File: src/rtl/note_sequencer.sv
// note_sequencer: answers synthesizer data_rq requests with codes from a programmable note table.
// Define SEQ_LOOP_EN to wrap playback forever instead of stopping with done after entry seq_len.
module note_sequencer #(
  parameter int DEPTH  = 16,
  parameter int ADDR_W = 4,
  parameter int DUR_W  = 4
) (
  input  logic              CLOCK_50,
  input  logic              resetn,
  input  logic              wr_en,
  input  logic [ADDR_W-1:0] wr_addr,
  input  logic [3:0]        wr_code,
  input  logic [DUR_W-1:0]  wr_dur,
  input  logic [ADDR_W-1:0] seq_len,
  input  logic              start,
  input  logic              stop,
  input  logic              data_rq,
  output logic [3:0]        sound_code,
  output logic              data_rd,
  output logic              busy,
  output logic              done,
  output logic [ADDR_W-1:0] cur_idx
);
  typedef enum logic [1:0] {IDLE, PLAY_WAIT, PLAY_ACK} state_t;
  state_t            r_state;
  logic [3:0]        r_tcode [DEPTH];
  logic [DUR_W-1:0]  r_tdur  [DEPTH];
  logic [ADDR_W-1:0] r_idx;
  logic [DUR_W-1:0]  r_rep;
  logic [3:0]        r_code;
  logic              r_rq_d, r_rq_pend, r_stop_p, r_start_p, r_data_rd, r_busy, r_done;
  logic              w_edge, w_wr_ok, w_stop, w_start;
  logic [ADDR_W-1:0] w_last;
  assign w_edge  = data_rq & ~r_rq_d;
  assign w_wr_ok = wr_en && (32'(wr_addr) < DEPTH);
  assign w_last  = (32'(seq_len) >= DEPTH) ? ADDR_W'(DEPTH - 1) : seq_len;
  assign w_stop  = stop | r_stop_p;
  assign w_start = start | r_start_p;
  assign sound_code = r_code;
  assign data_rd    = r_data_rd;
  assign busy       = r_busy;
  assign done       = r_done;
  assign cur_idx    = r_idx;
  // r_rq_d resets high so a request already held through reset is not taken as a new edge
  always_ff @(posedge CLOCK_50 or negedge resetn) begin
    if (!resetn) begin
      r_state   <= IDLE;
      r_rq_d    <= 1'b1;
      r_rq_pend <= 1'b0;
      r_stop_p  <= 1'b0;
      r_start_p <= 1'b0;
      r_code    <= '0;
      r_data_rd <= 1'b0;
      r_busy    <= 1'b0;
      r_done    <= 1'b0;
      r_idx     <= '0;
      r_rep     <= '0;
      for (int i = 0; i < DEPTH; i++) begin
        r_tcode[i] <= '0;
        r_tdur[i]  <= '0;
      end
    end else begin
      r_rq_d <= data_rq;
      if (w_wr_ok) begin
        r_tcode[wr_addr] <= wr_code;
        r_tdur[wr_addr]  <= wr_dur;
      end
      if (r_data_rd && !data_rq && r_state != PLAY_ACK) begin
        r_data_rd <= 1'b0;
        r_code    <= '0;
      end
      case (r_state)
        IDLE: begin
          if (start && !stop) begin
            r_state   <= PLAY_WAIT;
            r_busy    <= 1'b1;
            r_idx     <= '0;
            r_rep     <= '0;
            r_done    <= 1'b0;
            r_rq_pend <= r_rq_pend | w_edge;
          end else if (w_edge || r_rq_pend) begin
            r_data_rd <= 1'b1;
            r_code    <= '0;
            r_rq_pend <= 1'b0;
          end
        end
        PLAY_WAIT: begin
          if (stop) begin
            r_state   <= IDLE;
            r_busy    <= 1'b0;
            r_rq_pend <= r_rq_pend | w_edge;
          end else if (start) begin
            r_idx     <= '0;
            r_rep     <= '0;
            r_done    <= 1'b0;
            r_rq_pend <= r_rq_pend | w_edge;
          end else if (w_edge || r_rq_pend) begin
            r_state   <= PLAY_ACK;
            r_data_rd <= 1'b1;
            r_code    <= r_tcode[r_idx];
            r_rq_pend <= 1'b0;
          end
        end
        PLAY_ACK: begin
          if (data_rq) begin
            r_stop_p  <= w_stop;
            r_start_p <= w_start;
          end else begin
            r_data_rd <= 1'b0;
            r_code    <= '0;
            r_stop_p  <= 1'b0;
            r_start_p <= 1'b0;
            if (w_stop) begin
              r_state <= IDLE;
              r_busy  <= 1'b0;
            end else if (w_start) begin
              r_state <= PLAY_WAIT;
              r_idx   <= '0;
              r_rep   <= '0;
              r_done  <= 1'b0;
            end else begin
              r_state <= PLAY_WAIT;
              if (r_rep < r_tdur[r_idx]) r_rep <= r_rep + 1'b1;
              else begin
                r_rep <= '0;
                if (r_idx < w_last) r_idx <= r_idx + 1'b1;
                else begin
`ifdef SEQ_LOOP_EN
                  r_idx <= '0;
`else
                  r_state <= IDLE;
                  r_busy  <= 1'b0;
                  r_done  <= 1'b1;
`endif
                end
              end
            end
          end
        end
        default: r_state <= IDLE;
      endcase
    end
  end
endmodule

File: config.mk
export PLATFORM = ihp-sg13g2
export DESIGN_NAME = note_sequencer
export DESIGN_NICKNAME = d
export VERILOG_FILES = /design/src/rtl/note_sequencer.sv
export SDC_FILE = /design/constraint.sdc
export NUM_CORES = 1
export LEC_CHECK = 0
export BUFFER_PORTS_ARGS = -buffer_cell sg13g2_buf_2
export CAP_MARGIN = 20
export CORE_MARGIN = 24
export CORE_UTILIZATION = 55
export DETAILED_ROUTE_END_ITERATION = 7
export PLACE_DENSITY = 0.79
export SYNTH_ARGS = -nofsm -noshare
export SYNTH_HDL_FRONTEND = slang
export SYNTH_SLANG_ARGS = --single-unit
File: constraint.sdc
create_clock -name CLOCK_50 -period 1.7 [get_ports CLOCK_50]
set_input_delay 0.17 -clock CLOCK_50 [delete_from_list [all_inputs] [get_ports CLOCK_50]]
set_output_delay 0.17 -clock CLOCK_50 [all_outputs]
set_load 0.01 [all_outputs]
File: ihp-sg13g2_excerpts/config.mk
# Some lines of ihp-sg13g2/config.mk
# The design's config.mk overrides what is set with ?=.
export DONT_USE_CELLS += \
sg13g2_lgcp_1 \
sg13g2_sighold \
sg13g2_slgcp_1 \
sg13g2_dfrbp_2
export MIN_ROUTING_LAYER    ?= Metal2
export MAX_ROUTING_LAYER    ?= Metal5
File: ihp-sg13g2_excerpts/tech.lef
# Some lines of ihp-sg13g2/lef/sg13g2_tech.lef
LAYER Metal2
  TYPE ROUTING ;
  DIRECTION VERTICAL ;
  PITCH 0.48 ;
  WIDTH 0.20 ;
END Metal2
LAYER Metal3
  TYPE ROUTING ;
  DIRECTION HORIZONTAL ;
  PITCH 0.42 ;
  WIDTH 0.20 ;
END Metal3
LAYER Metal4
  TYPE ROUTING ;
  DIRECTION VERTICAL ;
  PITCH 0.48 ;
  WIDTH 0.20 ;
END Metal4
LAYER Metal5
  TYPE ROUTING ;
  DIRECTION HORIZONTAL ;
  PITCH 0.42 ;
  WIDTH 0.20 ;
END Metal5
# Some lines of ihp-sg13g2/lef/sg13g2_stdcell.lef
SITE CoreSite
  CLASS CORE ;
  SIZE 0.48 BY 3.78 ;
END CoreSite
File: ihp-sg13g2_excerpts/setRC.tcl
# Some lines of ihp-sg13g2/setRC.tcl
# kohm/um and pF/um, for estimates until the routed wires are extracted.
set_layer_rc -layer Metal2 -resistance 2.53519E-03 -capacitance 1.69121E-04
set_layer_rc -layer Metal3 -resistance 1.54329E-03 -capacitance 1.82832E-04
set_layer_rc -layer Metal4 -resistance 6.31424E-04 -capacitance 1.66454E-04
set_layer_rc -layer Metal5 -resistance 6.84051E-04 -capacitance 8.57431E-05
set_wire_rc -signal -resistance 2.07259E-03 -capacitance 1.73072E-04
set_wire_rc -clock -resistance 2.48603E-03 -capacitance 1.44812E-04
File: ihp-sg13g2_excerpts/cells.lib
/* An excerpt, not the whole library; the values are those that the flow read. It holds, for a
   selection of cell families, the type with the most instances after synthesis of the first run. It
   also covers part of the worst setup path after synthesis of the first run. Delay tables are given
   for some arcs of that path, cut to the rows and columns near its slews and loads. Where several
   tables fit an arc's edges, the slowest sets its delay; tables that set no delay on this path are
   left out. Other cells, attributes and tables are omitted. */
/* ihp-sg13g2/lib/sg13g2_stdcell_typ_1p20V_25C.lib */
library (sg13g2_stdcell_typ_1p20V_25C) {
  delay_model : table_lookup;
  capacitive_load_unit (1,pf);
  leakage_power_unit : "1pW";
  time_unit : "1ns";
  voltage_unit : "1V";
  nom_temperature : 25;
  nom_voltage : 1.2;
  operating_conditions (sg13g2_stdcell_typ_1p20V_25C) {
    process : 1;
    temperature : 25;
    voltage : 1.2;
  }
  lu_table_template (TIMING_DELAY_7x7ds1) {
    variable_1 : input_net_transition;
    variable_2 : total_output_net_capacitance;
  }
  cell (sg13g2_a21o_1) {
    area : 12.7008;
    pin (X) {
      direction : "output";
      function : "((A1*A2)+B1)";
      timing () {
        related_pin : "B1";
        timing_sense : positive_unate;
        timing_type : combinational;
        when : "(A1 * !A2)";
        cell_fall (TIMING_DELAY_7x7ds1) {
          index_1 ("0.0186, 0.0966");
          index_2 ("0.001, 0.0234");
          values ( \
            "0.0901402, 0.154753", \
            "0.12255, 0.187535" \
          );
        }
      }
    }
    pin (A1) {
      direction : "input";
      capacitance : 0.00271758;
      rise_capacitance : 0.00270998;
      fall_capacitance : 0.00272519;
    }
    pin (A2) {
      direction : "input";
      capacitance : 0.00280734;
      rise_capacitance : 0.00285139;
      fall_capacitance : 0.00276328;
    }
    pin (B1) {
      direction : "input";
      capacitance : 0.00263163;
      rise_capacitance : 0.00269596;
      fall_capacitance : 0.00256731;
    }
  }
  cell (sg13g2_buf_1) {
    area : 7.2576;
    cell_leakage_power : 110.317;
    pin (X) {
      direction : "output";
      function : "A";
    }
    pin (A) {
      direction : "input";
      capacitance : 0.00226339;
      rise_capacitance : 0.00229273;
      fall_capacitance : 0.00223405;
    }
  }
  cell (sg13g2_dfrbpq_1) {
    area : 48.9888;
    cell_leakage_power : 510.516;
    pin (Q) {
      direction : "output";
      function : "IQ";
      timing () {
        related_pin : "CLK";
        timing_sense : non_unate;
        timing_type : rising_edge;
        cell_rise (TIMING_DELAY_7x7ds1) {
          index_1 ("0.0186, 0.0966, 0.174");
          index_2 ("0.001, 0.0234, 0.039, 0.0648");
          values ( \
            "0.156312, 0.221556, 0.264872, 0.336742", \
            "0.193883, 0.259702, 0.303134, 0.374646", \
            "0.219552, 0.28525, 0.328671, 0.400172" \
          );
        }
      }
    }
    pin (CLK) {
      direction : "input";
      capacitance : 0.00276968;
      rise_capacitance : 0.00296935;
      fall_capacitance : 0.00253673;
    }
    pin (D) {
      direction : "input";
      capacitance : 0.00141962;
      rise_capacitance : 0.00140953;
      fall_capacitance : 0.00142972;
    }
    pin (RESET_B) {
      direction : "input";
      capacitance : 0.00508666;
      rise_capacitance : 0.00509659;
      fall_capacitance : 0.00507838;
    }
    ff (IQ,IQN) {
      clear : "RESET_B'";
      clocked_on : "CLK";
      next_state : "D";
    }
  }
  cell (sg13g2_inv_1) {
    area : 5.4432;
    pin (Y) {
      direction : "output";
      function : "!(A)";
      timing () {
        related_pin : "A";
        timing_sense : negative_unate;
        timing_type : combinational;
        cell_fall (TIMING_DELAY_7x7ds1) {
          index_1 ("0.0186, 0.0966, 0.174");
          index_2 ("0.001, 0.0234");
          values ( \
            "0.0198838, 0.0721482", \
            "0.0396842, 0.11785", \
            "0.0504068, 0.151895" \
          );
        }
      }
    }
    pin (A) {
      direction : "input";
      capacitance : 0.00286745;
      rise_capacitance : 0.0029192;
      fall_capacitance : 0.00281571;
    }
  }
  cell (sg13g2_mux2_1) {
    area : 18.144;
    cell_leakage_power : 246.339;
    pin (X) {
      direction : "output";
      function : "(!S*A0)+(S*A1)";
      timing () {
        related_pin : "S";
        timing_sense : negative_unate;
        timing_type : combinational;
        when : "(A0 * !A1)";
        cell_fall (TIMING_DELAY_7x7ds1) {
          index_1 ("0.0966, 0.174, 0.3294");
          index_2 ("0.001, 0.0234");
          values ( \
            "0.171992, 0.237997", \
            "0.193266, 0.259153", \
            "0.223782, 0.289763" \
          );
        }
      }
    }
    pin (A0) {
      direction : "input";
      capacitance : 0.00278055;
      rise_capacitance : 0.00282301;
      fall_capacitance : 0.00273808;
    }
    pin (A1) {
      direction : "input";
      capacitance : 0.00288461;
      rise_capacitance : 0.0029269;
      fall_capacitance : 0.00284232;
    }
    pin (S) {
      direction : "input";
      capacitance : 0.00505031;
      rise_capacitance : 0.00509659;
      fall_capacitance : 0.00500403;
    }
  }
  cell (sg13g2_nand3b_1) {
    area : 12.7008;
    pin (Y) {
      direction : "output";
      function : "!(!A_N*B*C)";
      timing () {
        related_pin : "B";
        timing_sense : negative_unate;
        timing_type : combinational;
        cell_fall (TIMING_DELAY_7x7ds1) {
          index_1 ("0.0186, 0.0966, 0.174, 0.3294");
          index_2 ("0.001, 0.0234");
          values ( \
            "0.0562315, 0.19242", \
            "0.0810279, 0.225939", \
            "0.0980159, 0.25704", \
            "0.121287, 0.31072" \
          );
        }
      }
    }
    pin (A_N) {
      direction : "input";
      capacitance : 0.00222256;
      rise_capacitance : 0.00225252;
      fall_capacitance : 0.00219259;
    }
    pin (B) {
      direction : "input";
      capacitance : 0.00297309;
      rise_capacitance : 0.00307879;
      fall_capacitance : 0.00286738;
    }
    pin (C) {
      direction : "input";
      capacitance : 0.00298984;
      rise_capacitance : 0.00311115;
      fall_capacitance : 0.00286853;
    }
  }
  cell (sg13g2_nor2_1) {
    area : 7.2576;
    cell_leakage_power : 82.9235;
    pin (Y) {
      direction : "output";
      function : "!(A+B)";
    }
    pin (A) {
      direction : "input";
      capacitance : 0.00304068;
      rise_capacitance : 0.00301218;
      fall_capacitance : 0.00306918;
    }
    pin (B) {
      direction : "input";
      capacitance : 0.00291906;
      rise_capacitance : 0.00299277;
      fall_capacitance : 0.00284534;
    }
  }
  cell (sg13g2_nor3_1) {
    area : 9.072;
    pin (Y) {
      direction : "output";
      function : "!(A+B+C)";
      timing () {
        related_pin : "C";
        timing_sense : negative_unate;
        timing_type : combinational;
        cell_rise (TIMING_DELAY_7x7ds1) {
          index_1 ("0.0186, 0.0966");
          index_2 ("0.001, 0.0234, 0.039");
          values ( \
            "0.05497, 0.255903, 0.392517", \
            "0.079928, 0.28532, 0.42247" \
          );
        }
      }
    }
    pin (A) {
      direction : "input";
      capacitance : 0.00301098;
      rise_capacitance : 0.00297013;
      fall_capacitance : 0.00305182;
    }
    pin (B) {
      direction : "input";
      capacitance : 0.00302226;
      rise_capacitance : 0.00301265;
      fall_capacitance : 0.00303188;
    }
    pin (C) {
      direction : "input";
      capacitance : 0.00289876;
      rise_capacitance : 0.00297618;
      fall_capacitance : 0.00282134;
    }
  }
}
==> Word level (Yosys, flattened, before mapping) <==
Index checks and enable logic that the tools add are counted.
{ "totals": {"register_bits": 149, "input_bits": 22} }
{ "classes": {"add_sub_neg": 2, "n_lt_le_gt_ge": 5, "eq_ne": 17, "n_mux": 73, "n_bitwise": 7, "n_reduce_logical": 15} }
{ "op_table": {"columns": ["cell", "count"], "rows": [
  ["64-bit bitwise mux", 2],
  ["4-bit two-way mux", 24],
  ["4-bit case mux with 3 select lines", 3],
  ["4-bit binary-select mux with 4-bit select", 2],
  ["1-bit two-way mux", 31],
  ["3-bit != test (second input constant)", 8],
  ["4-bit demux with 4-bit select", 1],
  ["8-bit AND reduction", 2],
  ["2-bit != test (second input constant)", 7],
  ["5-bit >= comparator (second input constant)", 2],
  ["2-bit two-way mux", 5],
  ["4-bit inverter with 5-bit output", 2],
  ["1-bit case mux with 3 select lines", 3],
  ["4-bit by 1-bit adder with 4-bit output (second input constant)", 2],
  ["4-bit < comparator", 2],
  ["7-bit AND reduction", 1],
  ["2-bit case mux with 3 select lines", 1],
  ["6-bit AND reduction", 1],
  ["5-bit by 1-bit < comparator with 1-bit output (second input constant)", 1],
  ["1-bit logical AND", 4],
  ["4-bit AND reduction", 1],
  ["1-bit bitwise OR", 3],
  ["3-bit nonzero test", 1],
  ["2-bit by 1-bit equality test with 1-bit output (second input constant)", 1],
  ["other kinds (8)", 9]
]} }

==> Logic depth before layout (Yosys ltp) <==
Gate-level depths: netlist of the first run.
{ "depth": {"word_depth": 10, "ltp_mapped": 12, "ltp_nobuf": 9} }

==> Worst setup path after synthesis of the first run <==
OpenSTA, ideal clock, no wires.
{ "synth_timing": {"path_kind": "reg-to-reg", "from": "register r_idx[0], in the netlist cur_idx[0]", "to": "register r_idx[2], in the netlist cur_idx[2]", "setup_time_ns": 0.119, "arrival_time_ns": 1.585, "required_ns": 1.581, "path_slack_ns": -0.004, "path_stages_with_launch": 12, "n_path_buf": 2, "cell_sequence": "dfrbpq_1 buf_16 buf_8 mux4_1 mux4_1 nand2b_1 inv_1 nor3_1 nand3b_1 a21oi_1 mux2_1 a21o_1"} }
{ "synth_between": {"elab_chain_len": 7} }
{ "synth_lines": {"columns": ["element", "line", "source"], "rows": [
  ["from (decl)", "28", "logic [ADDR_W-1:0] r_idx;"],
  ["from (signal assigned)", "126", "if (r_idx < w_last) r_idx <= r_idx + 1'b1;"],
  ["4-bit inverter with 5-bit output (not written as such) or 4-bit by 1-bit adder with 4-bit output (tied branches)", "123, 126", null],
  ["4-bit binary-select mux with 4-bit select or 4-bit two-way mux (tied branches)", "123, 126", null],
  ["4-bit two-way mux (not written as such)", "123", "if (r_rep < r_tdur[r_idx]) r_rep <= r_rep + 1'b1;"],
  ["4-bit two-way mux (on tied branches)", "123, 116", null],
  ["4-bit < comparator or 4-bit two-way mux (tied branches)", "123, 113", null],
  ["3-bit != test (no source line) or 4-bit two-way mux (tied branches)", null, null],
  ["8-bit AND reduction (no source line) or 4-bit case mux with 3 select lines (tied branches)", null, null]
]} }
Several ways; a longest one is shown, not always the timed one. The select of a mux whose other input is x is not followed.
A chain may end at the register's enable or synchronous reset.

==> Worst setup path after layout of the first run <==
Ends and elaborated chain as after synthesis.

==> Cells and area after synthesis of the first run, for the excerpt's cell types <==
{ "synth_cell_usage": {"columns": ["cell_type", "count", "total_area_um2"], "rows": [
  ["dfrbpq_1", 149, 7299.3],
  ["mux2_1", 134, 2431.3],
  ["buf_1", 45, 326.6],
  ["nor2_1", 29, 210.5],
  ["inv_1", 16, 87.1],
  ["nor3_1", 10, 90.7],
  ["nand3b_1", 5, 63.5],
  ["a21o_1", 4, 50.8],
  ["other types (23)", 158, 2608.6],
  ["total", 550, 13168.4]
]} }

==> Cell delays on the worst setup path before layout of the first run <==
OpenSTA, ideal clock, no wires.
{ "synth_launch": {"path_kind": "reg-to-reg", "launch_clk_at_ns": 0.0000} }
{ "synth_arcs": {"columns": ["cell_type", "pins", "edges", "input_slew_ns", "output_load_pF", "arc_delay_ns"], "rows": [
  ["dfrbpq_1", "CLK->Q", "rise->rise", 0.0000, 0.0273, 0.2234],
  ["buf_16", "A->X", "rise->rise", 0.1189, 0.0729, 0.1152],
  ["buf_8", "A->X", "rise->rise", 0.0362, 0.0843, 0.0971],
  ["mux4_1", "S0->X", "rise->fall", 0.0552, 0.0028, 0.2199],
  ["mux4_1", "A3->X", "fall->fall", 0.0379, 0.0058, 0.1964],
  ["nand2b_1", "B->Y", "fall->rise", 0.0474, 0.0091, 0.0615],
  ["inv_1", "A->Y", "rise->fall", 0.0561, 0.0028, 0.0347],
  ["nor3_1", "C->Y", "fall->rise", 0.0227, 0.0062, 0.1035],
  ["nand3b_1", "B->Y", "rise->fall", 0.1199, 0.0090, 0.1393],
  ["a21oi_1", "A1->Y", "fall->rise", 0.1089, 0.0081, 0.1193],
  ["mux2_1", "S->X", "rise->fall", 0.0980, 0.0026, 0.1770],
  ["a21o_1", "B1->X", "fall->fall", 0.0343, 0.0014, 0.0979]
]} }
{ "synth_capture": {"arrival_time_ns": 1.5852, "required_ns": 1.5810, "path_slack_ns": -0.0042} }

==> results of run 1 <==
==> timing repair <==
item                       in CTS  in global routing
hold buffers                    1                  3
hold endpoints to repair        1                  4
setup endpoints to repair       8                 11
pin swaps                       7                 17
setup buffers                   5                  9
resized for setup               4                  8
==> through the flow <==
stage | std cells | hold slack [ns] | worst slack [ns] | cell area [sq um] | setup TNS (ns)
finish | 698 | 0.0230 | -0.0498 | 15500 | -0.191
global route | 698 | 0.00970 | -0.147 | 15500 | -1.08
detailed placement | 622 | 0.279 | -0.0619 | 13700 | -0.176
CTS | 688 | 0.00178 | 0.00297 | 15400 | 0
floorplan | 550 | 0.262 | 0.0118 | 13200 | 0
global placement | 622 | 0.274 | 0.0195 | 13700 | 0
==> layout by cell type, fill, tap and decap left out, drive strengths merged <==
master         n
buf          189
dfrbpq       149
mux2         134
mux4          35
nor2          31
inv           27
nand2         21
o21ai         18
a22oi         14
a21oi         11
nor3          10
nor2b         10
nand2b         9
nand3b         5
nand3          5
and2           5
or2            4
a21o           4
dlygate4sd3    4
nor4           4
and4           2
nand4          2
or4            2
a221oi         1
and3           1
or3            1
==> critical path, delay by kind of cell (launching register included) <==
family | cells | cell delay [ns]
AO/OA/AOI/OAI | 2 | 0.21
buffers and inverters | 3 | 0.23
flip-flops | 1 | 0.22
multiplexers | 3 | 0.62
AND/OR/NAND/NOR | 3 | 0.36
==> kinds of logic (layout without fill, tap and decap cells) <==
group / Yosys count / in the layout / share of synthesized area
simple gates: 112 / 112 / 0.0761
flops: 149 / 149 / 0.554
compound gates: 48 / 48 / 0.0365
mux: 169 / 169 / 0.286
buf+inv: 72 / 220 / 0.0473
==> final cells by class <==
type,count,share of cell area
clock inverters,11,0.00386
repair buffers,144,0.0817
flip-flops and latches,149,0.471
clock buffers,49,0.0970
multi-input cells,329,0.341
inverters,16,0.00562
==> flip-flops by register name, indices dropped and copies added (netlist names) <==
name / count
r_state: 2
r_rq_pend: 1
r_start_p: 1
r_rq_d: 1
done: 1
r_tcode: 64
busy: 1
r_tdur: 64
data_rd: 1
cur_idx: 4
sound_code: 4
r_rep: 4
r_stop_p: 1
==> how the worst max path moves through the flow <==
stage	start	end	cells after the start
global route	cur_idx[0]$_DFFE_PN0P_	r_rep[0]$_DFFE_PN0P_	10
global placement	cur_idx[0]$_DFFE_PN0P_	r_rep[1]$_DFFE_PN0P_	10
CTS	cur_idx[0]$_DFFE_PN0P_	cur_idx[0]$_DFFE_PN0P_	11
finish	cur_idx[0]$_DFFE_PN0P_	cur_idx[2]$_DFFE_PN0P_	11
detailed placement	cur_idx[0]$_DFFE_PN0P_	r_rep[0]$_DFFE_PN0P_	10
floorplan	cur_idx[0]$_DFFE_PN0P_	cur_idx[2]$_DFFE_PN0P_	11
==> power by group <==
part,internal (mW),switching (mW),total (mW)
Sequential,5.68,0.277,5.95
Combinational,0.600,0.344,0.944
Clock,2.81,1.23,4.04
==> layer usage <==
layer   GRT usage  vias up  wire (um)
Metal1          -     2435          -
Metal2      0.195     2364      12700
Metal3      0.127      133      10900
Metal4   0.000742        6        780
Metal5          0        -         18
==> out/metrics.yaml, run 1 <==
drt-total-wl_um: 24400
path_max_fanout: 6
cp-start-kind: "flop"
violations: "max-fanout violations, negative setup slack"
maxSlewViolCount: 0
synth_most_common_cell: "dfrbpq_1"
synth.yosys.seq_area_share: 0.554
num_rows: 40
post_drt_wl_per_cell_um: 35.0
core_area_sq_mm: 0.0234
yosys-top-cells-area: "dfrbpq_1 (55%), mux2_1 (18%), mux4_1 (10%)"
timing.rr.start: "cur_idx[0]$_DFFE_PN0P_"
synth_flop_cell: "dfrbpq_1"
clock-sinks: 149
skew_ns: 0.00911
initial_core_util: 0.564
worst_pin_slew_ns: 0.399
min_path_cells: 2
die_area_sq_mm: 0.0411
synth_area_leader_cell: "dfrbpq_1"
grt.overflow.total: 0
path_cells: "buf_8, buf_1, mux4_1, mux4_1, nand2b_1, inv_1, nor3_1, nand3b_1, a21oi_2, mux2_1, a21o_1"
synth-seq-cells: 149
synth.distinct_cells: 31
power_mw: 10.9
syn_nets: 572
fin_ws_ns: -0.0498
io_pins: 33
grt_max_degree: 17
hp-start: "wr_code[2]"
grt_usage: 0.0787
cts_made_buffers: 49
cts_buffer_depth: 3
drv_fanout: 1
worst-r2r-cell-count: 11
gp_congestion: 0.508
path_class: "flop to flop"
rsz0062_at_grt: "true"
cpMaxStageDelayCell: "mux4_1"
cts.clk_slew.worst_paths_ns: 0.03
fp.dieH_um: 203
synthesis.instances: 550
rrSetupSlack_ns: -0.05
ys_top_cells_by_count: "dfrbpq_1 (149), mux2_1 (134), buf_1 (45)"
grt_pass1_wl_um: 37100
cp.arrival_ns: 2.00
required_ns: 1.95
die_w_um: 203
drive_gt1_frac: 0.156
synth_top_area_frac: 0.554
drt_iter0_drc: 268
maxSlewHeadroom: 0.841
hold_violations: 0
vias_per_cell: 7.07
syn_to_final_growth_pct: 17.7
syn_area_per_cell_sq_um: 23.9
cap_violations: 0
grt_pass1_vias: 5119
grt_antenna_before_repair: 0
fmax_ghz: 0.572
port_buffers: 32
num_antenna_cells: 0
ys_warn_count: 1
cts_tree: "built"
num_vias: 4938
status: "finished, violations left"
worstHoldEndpoint: "r_tcode[6]$_DFFE_PN0P_"
final-seq-area_sq_mm: 0.00730
ant_nets: 0
leakagePower_nw: 631
firstDrtPassIters: 4
htreeDepth: 5
r2r-end: "cur_idx[2]$_DFFE_PN0P_"
ir_worst_vdd_uv: 8990
multi_input_area_sq_mm: 0.00528
power.density_mw_per_mm2: 706
synth_area_sq_mm: 0.0132
period_needed_ns: 1.75
fin_crit_sh: 1.03
finalSetupViolations: 6
drc: 0
cpMostUsedCell: "mux4_1"
fin_util: 0.663
tap_cells: 0
clock-root-buffer: "buf_8"
hold_class: "primary input to flop"
dpl.hpwl_um: 16900
end_kind: "flop"
cp_slowest_stage_delay_ns: 0.24
clock_latency_ns: 0.37
nets: 711
nFillCells: 957
Note: power is estimated with default switching activity, not from simulation.
==> run 2: changes to the inputs <==
--- a/config.mk
+++ b/config.mk
@@ -8,9 +8,9 @@
 export BUFFER_PORTS_ARGS = -buffer_cell sg13g2_buf_2
 export CAP_MARGIN = 20
 export CORE_MARGIN = 24
-export CORE_UTILIZATION = 55
+export CORE_UTILIZATION = 61
 export DETAILED_ROUTE_END_ITERATION = 7
-export PLACE_DENSITY = 0.79
+export PLACE_DENSITY = 0.83
 export SYNTH_ARGS = -nofsm -noshare
 export SYNTH_HDL_FRONTEND = slang
 export SYNTH_SLANG_ARGS = --single-unit
==> constraint.sdc (replaced) <==
create_clock -name CLOCK_50 -period 1.9 [get_ports CLOCK_50]
set_input_delay 0.19 -clock CLOCK_50 [delete_from_list [all_inputs] [get_ports CLOCK_50]]
set_output_delay 0.19 -clock CLOCK_50 [all_outputs]
set_load 0.01 [all_outputs]
==> out/metrics.yaml, run 2 (synthesis results as in run 1) <==
cpMaxStageDelayCell: "mux4_1"
path_cells: "buf_8, mux4_1, or2_1, and4_1, o21ai_1, a221oi_1, o21ai_1, nor2_2, o21ai_1, nand3_1"
internal_power_mw: 8.11
port_buffers: 32
fmax_ghz: 0.542
fin_crit_sh: 0.971
fin_area_sq_mm: 0.0152
cp-startpoint: "cur_idx[0]$_DFFE_PN0P_"
hp-start: "wr_dur[2]"
die_area_sq_mm: 0.0380
switchingPower_mw: 1.71
placed_cell_area_sq_mm: 0.0136
firstDrtPassIters: 5
required_ns: 2.10
ant_nets: 0
fin_util: 0.723
vias_per_cell: 7.57
mostFrequentLayoutCells: "dfrbpq_1 (147), mux2_1 (134), buf_1 (74)"
skew_ns: 0.00456
timing.rr.start: "cur_idx[0]$_DFFE_PN0P_"
rrSetupSlack_ns: 0.06
power.density_mw_per_mm2: 644
finalSetupViolations: 0
cts_tree: "built"
clock-sinks: 149
cts.clk_slew.worst_paths_ns: 0.03
num_rows: 38
power_mw: 9.82
tns_ns: 0
cp-start-kind: "flop"
gp_congestion: 0.514
cpMostUsedCell: "o21ai_1"
cts_hold_buf: 0
period_needed_ns: 1.84
cp.arrival_ns: 2.04
sw_frac_of_total: 0.174
cap_violations: 0
io_pins: 33
grt.overflow.total: 0
core_area_sq_mm: 0.0211
end_kind: "flop"
num_antenna_cells: 0
leakagePower_nw: 506
clock_latency_ns: 0.36
combPwrFrac: 0.087
dpl.hpwl_um: 16800
hold_violations: 0
drc: 0
grt_antenna_before_repair: 0
htreeDepth: 5
initial_core_util: 0.624
worst_pin_slew_ns: 0.434
maxSlewViolCount: 0
status: "finished, violations left"
drt-total-wl_um: 25900
clock-root-buffer: "buf_8"
drt_iter0_drc: 295
clock_power_share: 0.368
path_class: "flop to flop"
nets: 688
cp_slowest_stage_delay_ns: 0.26
violations: "max-fanout violations"
hold_class: "primary input to flop"
grt_pass1_vias: 5221
tap_cells: 0
syn_to_final_growth_pct: 15.8
cts_made_buffers: 49
cts_buffer_depth: 3
grt_usage: 0.0897
num_vias: 5113
grt_pass1_wl_um: 39400
die_w_um: 195
maxSlewHeadroom: 0.827
drv_fanout: 1
fin_ws_ns: 0.0558
ir_worst_vdd_uv: 6030
top_regs: "r_tcode x64, r_tdur x64"
grt_max_degree: 17
drive_gt1_frac: 0.159
fp.dieH_um: 195
power_frac_seq: 0.545
path_max_fanout: 7
dp_slack_ns: 0.0209
post_drt_wl_per_cell_um: 38.3
mostFrequentLayoutCell: "dfrbpq_1"
## run 2: power groups by stage
stage	logic, mW	clock network (mW)	registers (mW)
3_3_place_gp	0.772	0	5.33
5_1_grt	0.918	3.76	5.39
3_5_place_dp	0.803	0	5.35
6_report	0.855	3.61	5.35
4_1_cts	0.842	3.61	5.34
2_1_floorplan	0.627	0	5.25
## run 2: stage by stage
step | hold slack (ns) | cells
after CTS | 0.0132 | 671
after global routing | 0.0128 | 675
after detailed placement | 0.275 | 611
after floorplan | 0.262 | 550
final | 0.0310 | 675
after global placement | 0.272 | 611
## run 2: layout make-up
type,instances,area (sq um)
Inverter,16,87.1
Clock buffer,49,1500
Clock inverter,11,59.9
Fill cell,770,5850
Multi-Input combinational cell,329,5270
Timing Repair Buffer,121,1020
Sequential cell,149,7300
## run 2: what timing repair did
action / CTS / global route
setup buffers: 0 / 4
cloned: 0 / 0
resized for setup: 1 / 12
endpoints found under the setup margin: 2 / 9
pin swaps: 1 / 7
## run 2: critical path, delay by kind of cell (launching register included)
| kind | cells | cell delay, ns |
|---|---|---|
| AO/OA/AOI/OAI | 4 | 0.59 |
| AND/OR/NAND/NOR | 4 | 0.51 |
| multiplexers | 1 | 0.26 |
| flip-flops | 1 | 0.21 |
| buffers and inverters | 1 | 0.11 |
## run 2: final timing paths
path                                          endpoint  cells past startpoint
worst max-delay path            cur_idx[0]$_DFFE_PN0P_                     10
worst min-delay path            r_tdur[62]$_DFFE_PN0P_                      2
worst min register to register   r_start_p$_DFFE_PN0P_                      2
max in group asynchronous       r_tdur[50]$_DFFE_PN0P_                      4
min in group asynchronous        r_tdur[3]$_DFFE_PN0P_                      1
worst max register to register  cur_idx[0]$_DFFE_PN0P_                     10
## run 2: per-layer routing
layer / global-route usage / wire length [um] / up-vias
Metal5: 0 / 1 / -
Metal4: 0.00519 / 1510 / 2
Metal3: 0.137 / 11200 / 261
Metal2: 0.227 / 13100 / 2471
Metal1: - / - / 2379
==> run 3: changes to the inputs <==
--- a/config.mk
+++ b/config.mk
@@ -8,9 +8,9 @@
 export BUFFER_PORTS_ARGS = -buffer_cell sg13g2_buf_2
 export CAP_MARGIN = 20
 export CORE_MARGIN = 24
-export CORE_UTILIZATION = 61
+export CORE_UTILIZATION = 65
 export DETAILED_ROUTE_END_ITERATION = 7
-export PLACE_DENSITY = 0.83
+export PLACE_DENSITY = 0.88
 export SYNTH_ARGS = -nofsm -noshare
 export SYNTH_HDL_FRONTEND = slang
 export SYNTH_SLANG_ARGS = --single-unit
==> constraint.sdc (replaced) <==
create_clock -name CLOCK_50 -period 2.15 [get_ports CLOCK_50]
set_input_delay 0.215 -clock CLOCK_50 [delete_from_list [all_inputs] [get_ports CLOCK_50]]
set_output_delay 0.215 -clock CLOCK_50 [all_outputs]
set_load 0.01 [all_outputs]
==> out/metrics.yaml, run 3 (synthesis results as in run 1) <==
power.density_mw_per_mm2: 574
cts_buffer_depth: 3
fin_crit_sh: 0.900
fin_ws_ns: 0.216
mostFrequentLayoutCells: "dfrbpq_1 (148), mux2_1 (134), buf_1 (78)"
cap_violations: 0
cp-start-kind: "flop"
grt.overflow.total: 0
path_delay_family: "simple AND/OR/NAND/NOR gates"
grt_pass1_wl_um: 39200
grt_usage: 0.0965
dpl.hpwl_um: 16500
initial_core_util: 0.663
syn_to_final_growth_pct: 15.1
fmax_ghz: 0.517
hold_class: "primary input to flop"
num_vias: 5136
num_rows: 37
firstDrtPassIters: 5
rsz0062_at_grt: "false"
tap_cells: 0
cts.clk_slew.worst_paths_ns: 0.03
post_drt_wl_per_cell_um: 38.4
drv_fanout: 1
clock-root-buffer: "buf_8"
port_buffers: 32
drive_gt1_frac: 0.140
cpMaxStageDelayCell: "dfrbpq_1"
maxSlewViolCount: 0
path_class: "flop to flop"
path_max_fanout: 8
die_area_sq_mm: 0.0362
io_pins: 33
drc: 0
vias_per_cell: 7.64
clock_latency_ns: 0.38
grt_pass1_vias: 5195
finalSetupViolations: 0
cts_hold_buf: 0
end_kind: "flop"
period_needed_ns: 1.93
cts_made_buffers: 49
status: "finished, violations left"
mostFrequentLayoutCell: "dfrbpq_1"
ir_worst_vdd_uv: 6790
cp.arrival_ns: 2.17
drt_iter0_drc: 412
cpMostUsedCell: "o21ai_1"
tns_ns: 0
ant_nets: 0
cts_tree: "built"
top_regs: "r_tcode x64, r_tdur x64"
dp_slack_ns: 0.234
path_cells: "buf_4, nor2b_1, nand2_1, nand4_1, buf_4, o21ai_1, a221oi_1, o21ai_1, nor2_2, nand3_1, o21ai_1"
critPathBufInv: 2
hold_violations: 0
required_ns: 2.39
skew_ns: 0.0109
nets: 685
die_w_um: 190
gp_congestion: 0.517
drt-total-wl_um: 25800
grt_max_degree: 17
power_mw: 8.70
fp.dieH_um: 190
worst_pin_slew_ns: 0.430
clock-sinks: 149
maxSlewHeadroom: 0.829
htreeDepth: 5
cp_slowest_stage_delay_ns: 0.28
grt_antenna_before_repair: 0
core_area_sq_mm: 0.0199
violations: "max-fanout violations"
leakagePower_nw: 443
num_antenna_cells: 0
==> run 3: cell count changes in the layout (fill, tap and decap cells not counted), sizes merged <==
cell and change:
buf -3
==> run 3: repair_timing <==
action,CTS,global route
endpoints found under the setup margin,0,8
setup buffers,0,5
gates resized for setup,0,3
hold endpoints to repair,0,0
==> run 3: path summary, 6_finish.rpt <==
check / slack, ns / startpoint / endpoint / depth (start not counted)
max in group asynchronous: 1.28 / resetn / r_tcode[37]$_DFFE_PN0P_ / 4
worst max register to register: 0.22 / cur_idx[3]$_DFFE_PN0P_ / r_rep[3]$_DFFE_PN0P_ / 11
min in group asynchronous: 0.09 / resetn / r_tdur[32]$_DFFE_PN0P_ / 1
worst min-delay path: 0.06 / wr_dur[3] / r_tdur[35]$_DFFE_PN0P_ / 2
worst min register to register: 0.29 / done$_DFFE_PN0P_ / done$_DFFE_PN0P_ / 2
worst max-delay path: 0.22 / cur_idx[3]$_DFFE_PN0P_ / r_rep[3]$_DFFE_PN0P_ / 11
==> run 3: worst reg2reg max path, stage by stage (launching register included) <==
cell and delay (ns):
dfrbpq_1 0.28, buf_4 0.18, nor2b_1 0.14, nand2_1 0.11, nand4_1 0.08, buf_4 0.11, o21ai_1 0.06, a221oi_1 0.22
o21ai_1 0.18, nor2_2 0.15, nand3_1 0.17, o21ai_1 0.12
==> run 3: layer usage <==
layer | GRT usage | vias to the layer above | routed length (um)
Metal1 | - | 2374 | -
Metal2 | 0.248 | 2553 | 13400
Metal4 | 0.00234 | 6 | 1210
Metal5 | 0 | - | 71
Metal3 | 0.147 | 203 | 11100
==> run 3: final cells by class <==
class                           count  area, sq um
Timing Repair Buffer              118          954
Fill cell                         637         4720
Clock buffer                       49         1500
Clock inverter                     11         59.9
Sequential cell                   149         7300
Inverter                           16         87.1
Multi-Input combinational cell    329         5250
==> run 3: through the flow <==
stage,cell area [sq um],cells,utilization,hold slack (ns)
final,15200,672,0.763,0.0578
after global routing,15200,672,0.763,0.0259
after CTS,15100,667,0.760,0.0428
after detailed placement,13500,607,0.681,0.277
after global placement,13500,607,0.681,0.273
after floorplan,13200,550,-,0.262
==> run 3: power by group <==
group	internal (mW)	total, mW	switching (mW)
clock	2.22	3.21	0.991
sequential	4.49	4.72	0.234
combinational	0.460	0.761	0.301
total	7.17	8.70	1.53
